--- config.mk ---
export PLATFORM = asap7
export DESIGN_NAME = demux_1xn_seq
export DESIGN_NICKNAME = d
export VERILOG_FILES = /design/src/rtl/demux_1xn_seq_pkg.sv /design/src/rtl/demux_1xn_seq_lane.sv /design/src/rtl/demux_1xn_seq.sv
export SDC_FILE = /design/constraint.sdc
export NUM_CORES = 1
export LEC_CHECK = 0
export BUFFER_PORTS_ARGS = -buffer_cell BUFx2_ASAP7_75t_R
export CELL_PAD_IN_SITES_DETAIL_PLACEMENT = 1
export CELL_PAD_IN_SITES_GLOBAL_PLACEMENT = 1
export CORE_ASPECT_RATIO = 1.1
export CORE_MARGIN = 0.75
export CORE_UTILIZATION = 45
export CORNER = TC
export CTS_CLUSTER_SIZE = 12
export DETAILED_ROUTE_END_ITERATION = 7
export PLACE_DENSITY = 0.93
export SLEW_MARGIN = 20
export SYNTH_ARGS = -nofsm -noshare
export SYNTH_HDL_FRONTEND = slang
export SYNTH_SLANG_ARGS = --single-unit
--- constraint.sdc ---
# times in ps, capacitances in fF
create_clock -name clk -period 597 [get_ports clk]
set_clock_uncertainty 10 [all_clocks]
set_input_delay 89.55 -clock clk [delete_from_list [all_inputs] [get_ports clk]]
set_output_delay 89.55 -clock clk [all_outputs]
set_load 2 [all_outputs]
--- src/rtl/demux_1xn_seq_pkg.sv ---
// Shared definitions for the 1-to-N registered demultiplexer.
// Default geometry, the select-mode encoding and the pointer wrap helper.
package demux_1xn_seq_pkg;

   localparam int DEF_N = 4;
   localparam int DEF_W = 4;

   typedef enum logic {
      MODE_SEL = 1'b0,
      MODE_RR  = 1'b1
   } mode_e;

   function automatic int unsigned wrap_inc(
      input int unsigned v,
      input int unsigned n
   );
      return (v + 1 >= n) ? 0 : v + 1;
   endfunction

endpackage

--- src/rtl/demux_1xn_seq_lane.sv ---
// One-entry lane holding register with valid/ack handshake.
// A write in the same cycle as an ack reloads the lane without a bubble.
module demux_lane #(
   parameter int W = 4
) (
   input  logic         clk,
   input  logic         rst_n,
   input  logic         wr,
   input  logic [W-1:0] wdata,
   input  logic         ack,
   output logic [W-1:0] q,
   output logic         valid
);

   always_ff @(posedge clk or negedge rst_n) begin
      if (!rst_n) begin
         q     <= '0;
         valid <= 1'b0;
      end else if (wr) begin
         q     <= wdata;
         valid <= 1'b1;
      end else if (ack) begin
         // data is kept on drain, only the valid flag drops
         valid <= 1'b0;
      end
   end

endmodule

--- src/rtl/demux_1xn_seq.sv ---
// Registered 1-to-N demultiplexer with explicit or round-robin lane choice.
// Back-pressure on a lane stalls only writes aimed at that lane.
module demux_1xn_seq
   import demux_1xn_seq_pkg::*;
#(
   parameter  int N  = DEF_N,
   parameter  int W  = DEF_W,
   localparam int SW = $clog2(N)
) (
   input  logic           clk,
   input  logic           rst_n,
   input  logic           En,
   input  logic           mode,
   input  logic [W-1:0]   d,
   input  logic [SW-1:0]  sel,
   input  logic           in_valid,
   output logic           in_ready,
   output logic [SW-1:0]  cur_lane,
   output logic [N*W-1:0] o,
   output logic [N-1:0]   o_valid,
   input  logic [N-1:0]   o_ack,
   output logic [7:0]     xfer_cnt
);

   logic [SW-1:0] rr_ptr;
   logic [SW-1:0] tgt;
   logic [N-1:0]  hit;
   logic [N-1:0]  wr;
   logic          accept;
   logic          rr_mode;

   assign rr_mode  = (mode == MODE_RR);
   assign tgt      = rr_mode ? rr_ptr : sel;
   assign cur_lane = tgt;

   // an out-of-range select decodes to no lane at all
   always_comb begin
      hit = '0;
      for (int k = 0; k < N; k++)
         hit[k] = (tgt == SW'(k));
   end

   assign in_ready = En & rst_n & (|(hit & (~o_valid | o_ack)));
   assign accept   = in_valid & in_ready;
   assign wr       = hit & {N{accept}};

   always_ff @(posedge clk or negedge rst_n) begin
      if (!rst_n)
         rr_ptr <= '0;
      else if (accept && rr_mode)
         rr_ptr <= SW'(wrap_inc(32'(rr_ptr), N));
   end

   always_ff @(posedge clk or negedge rst_n) begin
      if (!rst_n)
         xfer_cnt <= '0;
      else if (accept)
         xfer_cnt <= xfer_cnt + 8'd1;
   end

   for (genvar k = 0; k < N; k++) begin : g_lane
      demux_lane #(.W(W)) u_lane (
         .clk   (clk),
         .rst_n (rst_n),
         .wr    (wr[k]),
         .wdata (d),
         .ack   (o_ack[k]),
         .q     (o[k*W +: W]),
         .valid (o_valid[k])
      );
   end

endmodule

; After elaboration in Yosys (flattened, before gate mapping)
; Cells that the tools add are included.
[totals]
latch_bits = 0
ram_bits = 0
mem_bits_ro = 0
register_bits = 30
mem_count = 0
output_inout_bits = 31
[classes]
n_bitwise = 7
n_eq_ne = 3
n_div = 0
reduce_logical = 7
n_mul = 0
shifts = 0
order_cmp = 1
addsub = 2
n_mux = 10
[ops]
columns = operator, n
row1 = $add 8x1->8 const B, 1
row2 = $and 4x4->4, 2
row3 = $mux 1, 8
row4 = $reduce_bool 2->1, 4
row5 = $eq 2x2->1 const B, 2
row6 = $mux 2, 2
row7 = $not 4->4, 1
row8 = $or 4x4->4, 1
row9 = $reduce_or 4->1, 1
row10 = $add 2x1->3 const B, 1
row11 = $and 1x1->1, 3
row12 = $ge 3x3->1 const B, 1
row13 = $eq 2x1->1 const B, 1
row14 = $logic_not 2->1, 1
row15 = $logic_and 1x1->1, 1

; Depth between registers and ports, before layout
; Gate-level depths: netlist of run 1.
[depth]
word_depth = 8
mapped_depth = 8

; Hierarchy
; From an unflattened synthesis of run 1, not the netlist that was laid out.
[unflattened]
cells_unflattened = 161
hier_area_um2 = 22.643
[by_module_without_submodules]
columns = module, area_each_um2, cells_per_inst, seq_area_each_um2, instances
row1 = demux_lane, 3.149, 21, 1.895, 4
row2 = demux_1xn_seq, 10.046, 77, 3.791, 1

; Worst setup path before layout of run 1
; No wires, ideal clock.
[synth_path]
path_type = input -> output
startpoint = input port o_ack[0]
endpoint = output port in_ready
setup_slack_ps = 286.0
arrival_ps = 211.4
stages = 5
t_required_ps = 497.4
n_path_buf = 0
path_cell_list = OR2x4 > OR3x1 > NAND2x1 > NOR2x1 > OA211x2
[synth_via]
elab_chain_cells = 4
[synth_rtl]
columns = element, line_no
row1 = from (decl), demux_1xn_seq.sv:21  ; input logic [N-1:0] o_ack,
row2 = $or 4x4->4, demux_1xn_seq.sv:43  ; assign in_ready = En & rst_n & (|(hit & (~o_valid | o_ack)));
row3 = $and 4x4->4, demux_1xn_seq.sv:43
row4 = $reduce_or 4->1, demux_1xn_seq.sv:43
row5 = $and 1x1->1, demux_1xn_seq.sv:43
row6 = to (decl), demux_1xn_seq.sv:17  ; output logic in_ready,
; Every way passes these cells.

; Worst setup path in the final report of run 1
[layout_path]
startpoint = register rr_ptr[1]
endpoint = output port in_ready
[layout_via]
elab_chain_cells = 5
[layout_rtl]
columns = element, line_no
row1 = from (decl), demux_1xn_seq.sv:25  ; logic [SW-1:0] rr_ptr;
row2 = from (signal assigned), demux_1xn_seq.sv:51  ; rr_ptr <= SW'(wrap_inc(32'(rr_ptr), N));
row3 = $mux 2 *, demux_1xn_seq.sv:33  ; assign tgt = rr_mode ? rr_ptr : sel;
row4 = "$eq 2x1->1, or another cell as far along", demux_1xn_seq.sv:40  ; hit[k] = (tgt == SW'(k));
row5 = $and 4x4->4 *, demux_1xn_seq.sv:43
row6 = $reduce_or 4->1 *, demux_1xn_seq.sv:43
row7 = $and 1x1->1 *, demux_1xn_seq.sv:43
; Every way passes the cells marked *; elsewhere a longest branch is shown, timed or not.

==> summary.md, run 1 <==
| Metric | Value |
|---|---|
| Synth-to-layout area growth | `27.4%` |
| Routed Antenna Nets | `0` |
| Worst-skew pair later-pin latency | `just over 50 ps` |
| Status | `completed` |
| IO Port Bufs | `45` |
| CP Launch Type | `flip-flop` |
| H-tree levels | `2` |
| Fmax | `between 2 and 3 GHz` |
| Worst EP arrival | `~280 ps` |
| GRT M2 Usage | `between 10% and 20%` |
| Vias in the first global route | `between 1500 and 2000` |
| Routed via count | `between 1500 and 2000` |
| Number of DRC markers in iteration 0 | `26` |
| Remaining global-route overflow | `0` |
| Combinational power share | `42.2%` |
| Endpoint type of the worst setup path | `output pin` |
| Cts bufs inserted | `5` |
| Hold crit path type | `input pin to asynchronous set/reset pin` |
| RSZ-0062 raised after global routing | `false` |
| Tightest Pin Transition | `around 140 ps` |
| Die width | `roughly 8 um` |
| Synthesis-stage register bit count | `30` |
| Post_cts resized | `0` |
| Detailed-route DRC error count | `0` |
| Final setup vio count | `0` |
| Total core area | `about 49 sq um` |
| Root Buffer | `BUFx2` |
| I/O pins | `46` |
| Nets@finish | `approximately 250` |
| Final hold violation count | `0` |
| Ys flop type | `DFFASRHQNx1` |
| WHS | `~48 ps` |
| Via density | `roughly 5.4` |
| GRT Total Usage | `8.08%` |
| Crit share post-route | `a little over three fifths` |
| Pint | `0.176 mW` |
| Max Slew Vio Count | `0` |
| Post-CTS Hold Fix Bufs | `0` |
| Syn. warnings | `1` |
| Routability cong. | `~0.51` |
| Number of library cell types mapped by synthesis | `24` |
| Worst-path clk slew | `about 30 ps` |
| Initial Utilization | `between 40% and 50%` |
| Die Span Y | `just under 9 um` |
| Global routing's busiest layer | `M3` |
| Worst slew margin | `between 50 and 60%` |
| Antenna cells | `0` |
| Mean Syn Cell Area | `between 0.1 and 0.15 sq um` |
| Post-detailed-routing wire length | `between 400 and 500 um` |
| Crit path time final | `376 ps` |
| Synth async-reset ratio | `100%` |
| Power per cell area | `about 10000 nW/um^2` |
| Wire per inst | `about 1.5 um` |
| Cell area after synthesis | `between 20 and 25 sq um` |
| Leak | `~19 nW` |
| Crit Path Class | `flip-flop to output pin` |
| Drt first pass iters | `3` |
| Sink Count | `30` |
| DP Wirelength | `roughly 350 um` |
| CTS Buffer Depth | `2` |
| Setup Fix Bufs, Post-CTS | `0` |
| Switching share of power | `36.7%` |
| Die area | `73.4 sq um` |
| Largest net degree at the start of global routing | `33` |
| Global-route wire length before repair | `between 700 and 800 um` |
| CTS tree | `built` |
| WP data required | `about 500 ps` |
| Final Power | `approximately 0.28 mW` |
| CP max FO | `2` |
| Clock Power Share | `about 16%` |
| Seq/Total Area, Yosys | `between 50% and 60%` |
| Max Cap Viol | `0` |
| Switch Pwr | `between 0.1 and 0.15 mW` |
| GR Layer Usage M4 | `under 10%` |
| Mapped Cells | `165` |
| Rows | `27` |
| Ratio of cells with drive above 1 in the final layout | `between 30 and 40%` |
| Final TNS setup | `0 ps` |
| Worst vdd ir | `approximately 1.4 mV` |
| Sequential Power Share | `roughly two fifths` |
| M3 Resource Use GR | `between 10% and 20%` |
power groups by stage:
stage / clock, mW / combinational (mW) / sequential [mW]
2_1_floorplan: 0 / 0.0830 / 0.115
3_3_place_gp: 0 / 0.116 / 0.118
3_5_place_dp: 0 / 0.118 / 0.118
4_1_cts: 0.0452 / 0.119 / 0.117
5_1_grt: 0.0472 / 0.125 / 0.118
6_report: 0.0445 / 0.118 / 0.116
stage by stage:
stage / util (%) / setup slack [ps] / area [sq um] / std cells
after CTS: 58.7 / 218 / 28.6 / 291
after floorplan: - / 286 / 23.8 / 194
final: 58.7 / 221 / 28.6 / 291
after detailed placement: 57.0 / 203 / 27.8 / 283
after global routing: 58.7 / 209 / 28.6 / 291
after global placement: 57.0 / 206 / 27.8 / 283
logic make-up after synthesis:
kind of cell,after synthesis,synth area share (%)
and+or+nand+nor,50,20.4
buffers and inverters,48,11.3
AOI/OAI and AO/OA,30,12.8
DFF,30,50.6
xor gates and xnor gates,6,4.60
other,1,0.195
flip-flops by register name, indices dropped and copies added, names as in the netlist:
| signal | count |
|---|---|
| g_lane.u_lane.valid | 4 |
| g_lane.u_lane.q | 16 |
| rr_ptr | 2 |
| xfer_cnt | 8 |
routing by layer:
metal  vias up  wire length (um)
M7           -                 0
M6           0                 0
M5           0                19
M4          23                36
M3          84               229
M2         861               149
M1         598                 -
layout make-up:
cell class | count | area (sq um)
tie | 30 | 1.31
clock inverter | 1 | 0.0729
sequential | 30 | 11.4
multi-input combinational | 86 | 8.51
tap | 54 | 1.57
clock buffer | 7 | 0.773
fill | 394 | 20.2
inverter | 38 | 1.75
timing repair buffer | 45 | 3.28
cells in the mapped netlist (4+ instances only):
cell	n	area share, %
AO21x1	21	8.2
BUFx2	9	2.9
AOI21x1	4	2.1
XNOR2x1	5	3.9
INVx1	34	6.6
OR2x2	4	1.6
AND3x1	7	2.7
NAND2x1	5	1.9
AND2x2	4	1.6
DFFASRHQNx1	30	51
NOR2x1	20	7.8
path summary, 6_finish.rpt:
path | from | endpoint | slack (ps) | depth (start not counted)
max | rr_ptr[1] | in_ready | 221 | 7
min | rst_n | g_lane[1].u_lane.q[1] | 48 | 1
max reg2reg | rr_ptr[0] | xfer_cnt[7] | 306 | 6
min reg2reg | xfer_cnt[4] | xfer_cnt[4] | 48 | 1
max in group asynchronous | rst_n | xfer_cnt[7] | 497 | 1
min in group clk | xfer_cnt[4] | xfer_cnt[4] | 48 | 1
critical path, cell delays in order, from the launching register on:
cell and delay [ps]:
DFFASRHQNx1 70, INVx1 18, AND2x2 25, OR3x1 31, NAND2x1 17, NOR2x1 11, OA211x2 31, BUFx2 23
cells in the final DEF (no fill, tap or decap):
cell type / n
OR3x1: 3
INVx4: 1
BUFx10: 2
NOR2x1: 20
INVx1: 34
AND3x2: 3
OA211x2: 2
INVx3: 1
AND2x2: 4
AO21x1: 21
TIEHIx1: 30
OA21x2: 2
AND2x4: 2
AND4x2: 1
XNOR2x1: 5
AO33x2: 1
OR2x4: 1
NAND2x1: 5
XNOR2x2: 1
BUFx2: 50
INVx2: 3
DFFASRHQNx1: 30
AND3x1: 7
AOI21x1: 4
OR2x2: 4
Power figures use the tool's default switching activity.
==> run 2: changes to the inputs <==
--- a/config.mk
+++ b/config.mk
@@ -5,6 +5,7 @@
 export SDC_FILE = /design/constraint.sdc
 export NUM_CORES = 1
 export LEC_CHECK = 0
+export ABC_AREA = 1
 export BUFFER_PORTS_ARGS = -buffer_cell BUFx2_ASAP7_75t_R
 export CELL_PAD_IN_SITES_DETAIL_PLACEMENT = 1
 export CELL_PAD_IN_SITES_GLOBAL_PLACEMENT = 1
@@ -14,7 +15,7 @@
 export CORNER = TC
 export CTS_CLUSTER_SIZE = 12
 export DETAILED_ROUTE_END_ITERATION = 7
-export PLACE_DENSITY = 0.93
+export PLACE_DENSITY = 0.89
 export SLEW_MARGIN = 20
 export SYNTH_ARGS = -nofsm -noshare
 export SYNTH_HDL_FRONTEND = slang
==> constraint.sdc (replaced) <==
# times in ps, capacitances in fF
create_clock -name clk -period 360 [get_ports clk]
set_clock_uncertainty 10 [all_clocks]
set_input_delay 54 -clock clk [delete_from_list [all_inputs] [get_ports clk]]
set_output_delay 54 -clock clk [all_outputs]
set_load 2 [all_outputs]
==> summary.md, run 2 <==
| Metric | Value |
|---|---|
| Status | `completed` |
| Number of library cell types mapped by synthesis | `21 (-13%)` |
| Worst-path clk slew | `33 ps (+3 ps)` |
| Max FFs per register | `16 (unchanged)` |
| Area contributors post-synth | `DFFASRHQNx1 37%, NAND2x2 14%, NAND3x1 11%, OAI21x1 10%, INVx1 4.9%` |
| DR WL M4 | `32 um (-11%)` |
| Die width | `9.34 um (+13%)` |
| Syn. warnings | `1 (unchanged)` |
| Rows | `31 (+15%)` |
| Detailed-route DRC error count | `0 (unchanged)` |
| Switching share of power | `42.7% (+6.0 points)` |
| Cts bufs inserted | `5 (unchanged)` |
| Switch Pwr | `0.216 mW (+110%)` |
| Ys flop type | `DFFASRHQNx1` |
| Combinational power share | `54.8% (+13 points)` |
| Worst vdd ir | `2.57 mV (+78%)` |
| Remaining global-route overflow | `0 (unchanged)` |
| Antenna cells | `0 (unchanged)` |
| Die area | `94.6 sq um (+29%)` |
| Vias in the first global route | `1998 (+22%)` |
| Pint | `0.290 mW (+65%)` |
| Power per cell area | `13500 nW/um^2 (+39%)` |
| Routed via count | `1929 (+23%)` |
| Synth-to-layout area growth | `23.0%` |
| Worst slew margin | `71.4% (+15 points)` |
| Setup WS post-layout | `11.5 ps (-210 ps)` |
| Most frequent cells in the layout | `50 x BUFx2, 33 x INVx1, 30 x DFFASRHQNx1, 30 x TIEHIx1, 29 x NAND2x2` |
| Root Buffer | `BUFx2` |
| Mean Syn Cell Area | `0.149 sq um (+9.5%)` |
| H-tree levels | `2 (unchanged)` |
| Clock Power Share | `14.7% (-1.3 points)` |
| Crit Path Class | `flip-flop to output pin` |
| Cell area after synthesis | `30.4 sq um (+35%)` |
| Largest net degree at the start of global routing | `31 (-6.1%)` |
| Fin area | `37.5 sq um (+31%)` |
| CP max FO | `7 (+5)` |
| Ratio of cells with drive above 1 in the final layout | `42.4% (+9.4 points)` |
| Hold crit path type | `input pin to asynchronous set/reset pin` |
| CTS tree | `built` |
| WP data required | `296 ps (-201 ps)` |
| Dpl cells | `336 (+19%)` |
| Post-CTS Hold Fix Bufs | `0 (unchanged)` |
| DP Wirelength | `425 um (+23%)` |
| Crit share post-route | `a little over nine tenths` |
| Post-synth top area cell | `DFFASRHQNx1` |
| Placed cell areas | `36.1 sq um (+30%)` |
| Worst EP arrival | `285 ps (+9 ps)` |
| Max Cap Viol | `0 (unchanged)` |
| Sequential Power Share | `30.5% (-11 points)` |
| Seq/Total Area, Yosys | `37.4% (-13 points)` |
| Pre-CTS setup slack | `12.9 ps (-190 ps)` |
| List of most frequent post-synthesis cells | `34 x INVx1, 30 x DFFASRHQNx1, 29 x NAND2x2` |
| Tightest Pin Transition | `91.6 ps (-47.3 ps)` |
| Max Slew Vio Count | `0 (unchanged)` |
| Global-route wire length before repair | `887 um (+21%)` |
| Total core area | `65.5 sq um (+34%)` |
| Leak | `26.1 nW (+40%)` |
| Crit path time final | `349 ps` |
| Final setup vio count | `0 (unchanged)` |
| Area fraction of the dominant cell type after synthesis | `37.4% (-13 points)` |
| Most common cell after layout, fill and taps aside | `BUFx2` |
| Fmax | `approximately 2.9 GHz` |
| Initial Utilization | `46.5% (+0.40 points)` |
| Routed Antenna Nets | `0 (unchanged)` |
| DR WL M3 | `297 um (+30%)` |
| Synth async-reset ratio | `100% (unchanged)` |
| Layout Cells excl Fill | `350 (+20%)` |
| Die Span Y | `10.1 um (+14%)` |
| Worst-skew pair later-pin latency | `51 ps (about the same)` |
| CTS Buffer Depth | `2 (unchanged)` |
| Cell with the most instances after synthesis | `INVx1` |
| Largest regs | `g_lane.u_lane.q x16, xfer_cnt x8, g_lane.u_lane.valid x4` |
| Via density | `5.51 (+2.4%)` |
| GRT Total Usage | `7.39% (-0.69 points)` |
| Post-detailed-routing wire length | `550 um (+26%)` |
| Wire per inst | `1.57 um (+5.1%)` |
| R2R Setup Slk | `15 ps (-291 ps)` |
| CP Launch Type | `flip-flop` |
| Final hold violation count | `0 (unchanged)` |
| Drt first pass iters | `2 (-1)` |
| Routability cong. | `0.519 (+2.3%)` |
| Mapped Cells | `204 (+24%)` |
| Nets@finish | `302 (+20%)` |
| I/O pins | `46 (unchanged)` |
| Largest Register | `g_lane.u_lane.q` |
| Synthesis-stage register bit count | `30 (unchanged)` |
| IO Port Bufs | `45 (unchanged)` |
| WL M2 | `193 um (+30%)` |
| Sink Count | `30 (unchanged)` |
| Endpoint type of the worst setup path | `output pin` |
| Number of DRC markers in iteration 0 | `38 (+46%)` |
[run 2: per-layer routing]
metal	vias up	GRT usage, %	share of wire [%]
M7	-	0	0
M6	0	0	0
M5	0	2.63	4.9
M4	30	2.56	5.8
M3	75	16.2	54
M2	1077	14.4	35
M1	747	-	-
[run 2: power by group through the flow]
| stage | clock network [mW] | logic, mW | registers, mW |
|---|---|---|---|
| 2_1_floorplan | 0 | 0.211 | 0.155 |
| 3_3_place_gp | 0 | 0.266 | 0.157 |
| 3_5_place_dp | 0 | 0.270 | 0.158 |
| 4_1_cts | 0.0759 | 0.271 | 0.155 |
| 5_1_grt | 0.0788 | 0.291 | 0.157 |
| 6_report | 0.0745 | 0.277 | 0.155 |
[run 2: worst paths after layout]
check / from / to / depth (start not counted)
setup / recovery: rr_ptr[0] / in_ready / 8
hold / removal: rst_n / xfer_cnt[6] / 2
setup reg to reg: rr_ptr[0] / g_lane[2].u_lane.q[3] / 11
hold reg to reg: g_lane[2].u_lane.q[0] / g_lane[2].u_lane.q[0] / 3
max in group asynchronous: rst_n / rr_ptr[0] / 2
min in group clk: o_ack[0] / g_lane[0].u_lane.valid / 3
[run 2: what timing repair did]
action / in CTS / in global routing
setup endpoints to repair: 0 / 1
setup buffers: 0 / 6
resized for setup: 0 / 1
[run 2: critical path, stage by stage, from the launching register on]
cell	delay (ps)
DFFASRHQNx1	72
INVx2	20
NAND2x2	15
NAND2x2	32
NAND2x2	15
NOR2x1	15
NOR2x1	15
AOI21x1	21
BUFx2	27
[run 2: area by class of cell]
class	count	area (sq um)
Fill cell	469	28.1
Clock buffer	7	0.773
Inverter	40	1.90
Multi-Input combinational cell	119	15.4
Clock inverter	1	0.0729
Tie cell	30	1.31
Sequential cell	30	11.4
Timing Repair Buffer	61	4.86
Tap cell	62	1.81
[run 2: cell families (layout without fill, tap and decap cells)]
family	count (synthesis)	after routing	share of synthesized area, %
simple gates	79	79	34.3
buf+inv	54	109	12.0
compound gates	32	32	12.0
flops	30	30	37.4
xor+xnor	8	8	4.21
other cells	1	30	0.144
[run 2: through the flow]
step / power, mW / hold slack [ps] / TNS [ps] / util [%]
floorplan: 0.366 / 22.8 / 0 / -
global placement: 0.423 / 58.2 / 0 / 55.0
detailed placement: 0.428 / 59.0 / 0 / 55.0
CTS: 0.501 / 18.3 / 0 / 56.3
global route: 0.527 / 18.0 / -1.44 / 57.2
finish: 0.507 / 18.2 / 0 / 57.2
==> run 3: changes to the inputs <==
--- a/config.mk
+++ b/config.mk
@@ -5,17 +5,16 @@
 export SDC_FILE = /design/constraint.sdc
 export NUM_CORES = 1
 export LEC_CHECK = 0
-export ABC_AREA = 1
 export BUFFER_PORTS_ARGS = -buffer_cell BUFx2_ASAP7_75t_R
 export CELL_PAD_IN_SITES_DETAIL_PLACEMENT = 1
 export CELL_PAD_IN_SITES_GLOBAL_PLACEMENT = 1
 export CORE_ASPECT_RATIO = 1.1
 export CORE_MARGIN = 0.75
-export CORE_UTILIZATION = 45
+export CORE_UTILIZATION = 41
 export CORNER = TC
 export CTS_CLUSTER_SIZE = 12
 export DETAILED_ROUTE_END_ITERATION = 7
-export PLACE_DENSITY = 0.89
+export PLACE_DENSITY = 0.87
 export SLEW_MARGIN = 20
 export SYNTH_ARGS = -nofsm -noshare
 export SYNTH_HDL_FRONTEND = slang
==> summary.md, run 3 (synthesis results as in run 1) <==
| Metric | Value |
|---|---|
| Status | `completed` |
| Final hold violation count | `0 (unchanged)` |
| Vias in the first global route | `1559 (-22%)` |
| Global-route wire length before repair | `721 um (-19%)` |
| Remaining global-route overflow | `0 (unchanged)` |
| Crit share post-route | `94.5% (-2.3 points)` |
| Crit path max-delay family | `simple AND/OR/NAND/NOR gates` |
| Most frequent cells in the layout | `50 x BUFx2, 34 x INVx1, 30 x DFFASRHQNx1, 30 x TIEHIx1, 21 x AO21x1` |
| Detailed-route DRC error count | `0 (unchanged)` |
| Max FFs per register | `16 (unchanged)` |
| Wire per inst | `1.45 um (-8.0%)` |
| Total core area | `53.1 sq um (-19%)` |
| Nets@finish | `252 (-17%)` |
| Critical Path Max Stage Delay | `70 ps (about the same)` |
| Root Buffer | `BUFx2` |
| CTS tree | `built` |
| Ratio of cells with drive above 1 in the final layout | `33.2% (-9.2 points)` |
| Routability cong. | `0.539 (+3.9%)` |
| Post-CTS Hold Fix Bufs | `0 (unchanged)` |
| Core Util, Final | `54.2% (-2.9 points)` |
| RSZ-0062 raised after global routing | `false` |
| Fmax | `2.94 GHz (+2.5%)` |
| Cts bufs inserted | `5 (unchanged)` |
| WP data required | `296 ps (about the same)` |
| Die area | `79.3 sq um (-16%)` |
| Via density | `5.22 (-5.2%)` |
| Power per cell area | `15900 nW/um^2 (+18%)` |
| IO Port Bufs | `45 (unchanged)` |
| Crit Path Class | `flip-flop to output pin` |
| Antenna cells | `0 (unchanged)` |
| Max Cap Viol | `0 (unchanged)` |
| Tightest Pin Transition | `94.2 ps (+2.65 ps)` |
| Post_cts resized | `0 (unchanged)` |
| Worst slew margin | `70.6% (-0.83 points)` |
| Largest regs | `g_lane.u_lane.q x16, xfer_cnt x8, g_lane.u_lane.valid x4` |
| CP max-delay cell | `DFFASRHQNx1` |
| Worst EP arrival | `276 ps (-8 ps)` |
| R2R Setup Slk | `71 ps (+56 ps)` |
| CP max FO | `2 (-5)` |
| Setup WS post-layout | `19.8 ps (+8.39 ps)` |
| Die width | `8.56 um (-8.4%)` |
| CTS Buffer Depth | `2 (unchanged)` |
| Worst path bufs/invs | `2 (unchanged)` |
| Crit path time final | `340 ps (-8.39 ps)` |
| Die Span Y | `9.27 um (-8.5%)` |
| Pre-CTS setup slack | `58.8 ps (+45.9 ps)` |
| Worst-path clk slew | `31 ps (-2 ps)` |
| Final Power | `0.458 mW (-9.5%)` |
| Number of DRC markers in iteration 0 | `18 (-53%)` |
| Routed via count | `1536 (-20%)` |
| GRT Total Usage | `7.03% (-0.36 points)` |
| Sink Count | `30 (unchanged)` |
| Drt first pass iters | `2 (unchanged)` |
| Worst vdd ir | `2.33 mV (-9.6%)` |
| Final setup vio count | `0 (unchanged)` |
| Largest Register | `g_lane.u_lane.q` |
| H-tree levels | `2 (unchanged)` |
| Max Slew Vio Count | `0 (unchanged)` |
| Worst-skew pair later-pin latency | `50 ps (about the same)` |
| Final TNS setup | `0 ps (unchanged)` |
| Rows | `28 (-9.7%)` |
| DP Wirelength | `337 um (-21%)` |
| Leak | `18.7 nW (-28%)` |
| Routed Antenna Nets | `0 (unchanged)` |
| Synth-to-layout area growth | `28.0%` |
| Setup Fix Bufs, Post-CTS | `0 (unchanged)` |
| Most common cell after layout, fill and taps aside | `BUFx2` |
| Initial Utilization | `42.4% (-4.1 points)` |
| Endpoint type of the worst setup path | `output pin` |
| Hold crit path type | `input pin to flip-flop` |
| Largest net degree at the start of global routing | `32 (+3.2%)` |
| I/O pins | `46 (unchanged)` |
| Crit-path cells | `INVx1 -> AND2x2 -> OR3x1 -> NAND2x1 -> NOR2x1 -> OA211x2 -> BUFx2` |
| Post-detailed-routing wire length | `425 um (-23%)` |
| CP Launch Type | `flip-flop` |
==> run 3: changes by cell type in the layout (fill, tap and decap cells not counted), sizes merged, moves of 9 or more <==
cell / previous run / this run
NAND2: 36 / 5
NAND3: 20 / 0
AND3: 1 / 10
AO21: 3 / 21
BUF: 68 / 53
OAI21: 26 / 0
==> run 3: worst paths after layout <==
check                                 start                     end  depth (start not counted)
worst min register to register  xfer_cnt[7]             xfer_cnt[7]                          1
max in group asynchronous             rst_n             xfer_cnt[4]                          2
worst min-delay path               o_ack[1]  g_lane[1].u_lane.valid                          3
worst max-delay path              rr_ptr[1]                in_ready                          7
min in group asynchronous             rst_n   g_lane[1].u_lane.q[1]                          2
worst max register to register    rr_ptr[0]             xfer_cnt[7]                          6
==> run 3: worst reg2reg max path, stage delays in order (launching register included) <==
cell and delay [ps]:
DFFASRHQNx1 66, INVx1 19, AND2x2 26, OA21x2 28, AO33x2 53, AND4x2 46, XNOR2x1 23
==> run 3: power breakdown <==
group / leakage, nW / switching, mW / internal [mW] / total [mW]
clock network: 0.989 / 0.0357 / 0.0363 / 0.0720
registers: 5.27 / 0.0340 / 0.159 / 0.192
logic: 12.4 / 0.0982 / 0.0958 / 0.194
==> run 3: layer usage <==
layer / GRT usage (%) / wire, um
M3: 14.8 / 216
M5: 2.21 / 13
M2: 14.4 / 168
M6: 0 / 0
M4: 2.74 / 26
M7: 0 / 0
==> run 3: through the flow <==
step	hold slack [ps]	instances	area [sq um]
final	13.4	294	28.8
after global routing	11.3	294	28.8
after CTS	11.2	294	28.8
after detailed placement	49.4	286	27.9
after global placement	49.0	286	27.9
after floorplan	22.8	194	23.8
==> run 3: layout make-up <==
class	instances	area [sq um]
well taps	56	1.63
inverters	38	1.75
flip-flops and latches	30	11.4
clock buffers	7	0.744
multi-input cells	86	8.51
clock inverters	1	0.0875
repair buffers	46	3.37
tie cells	30	1.31
fillers	411	24.3
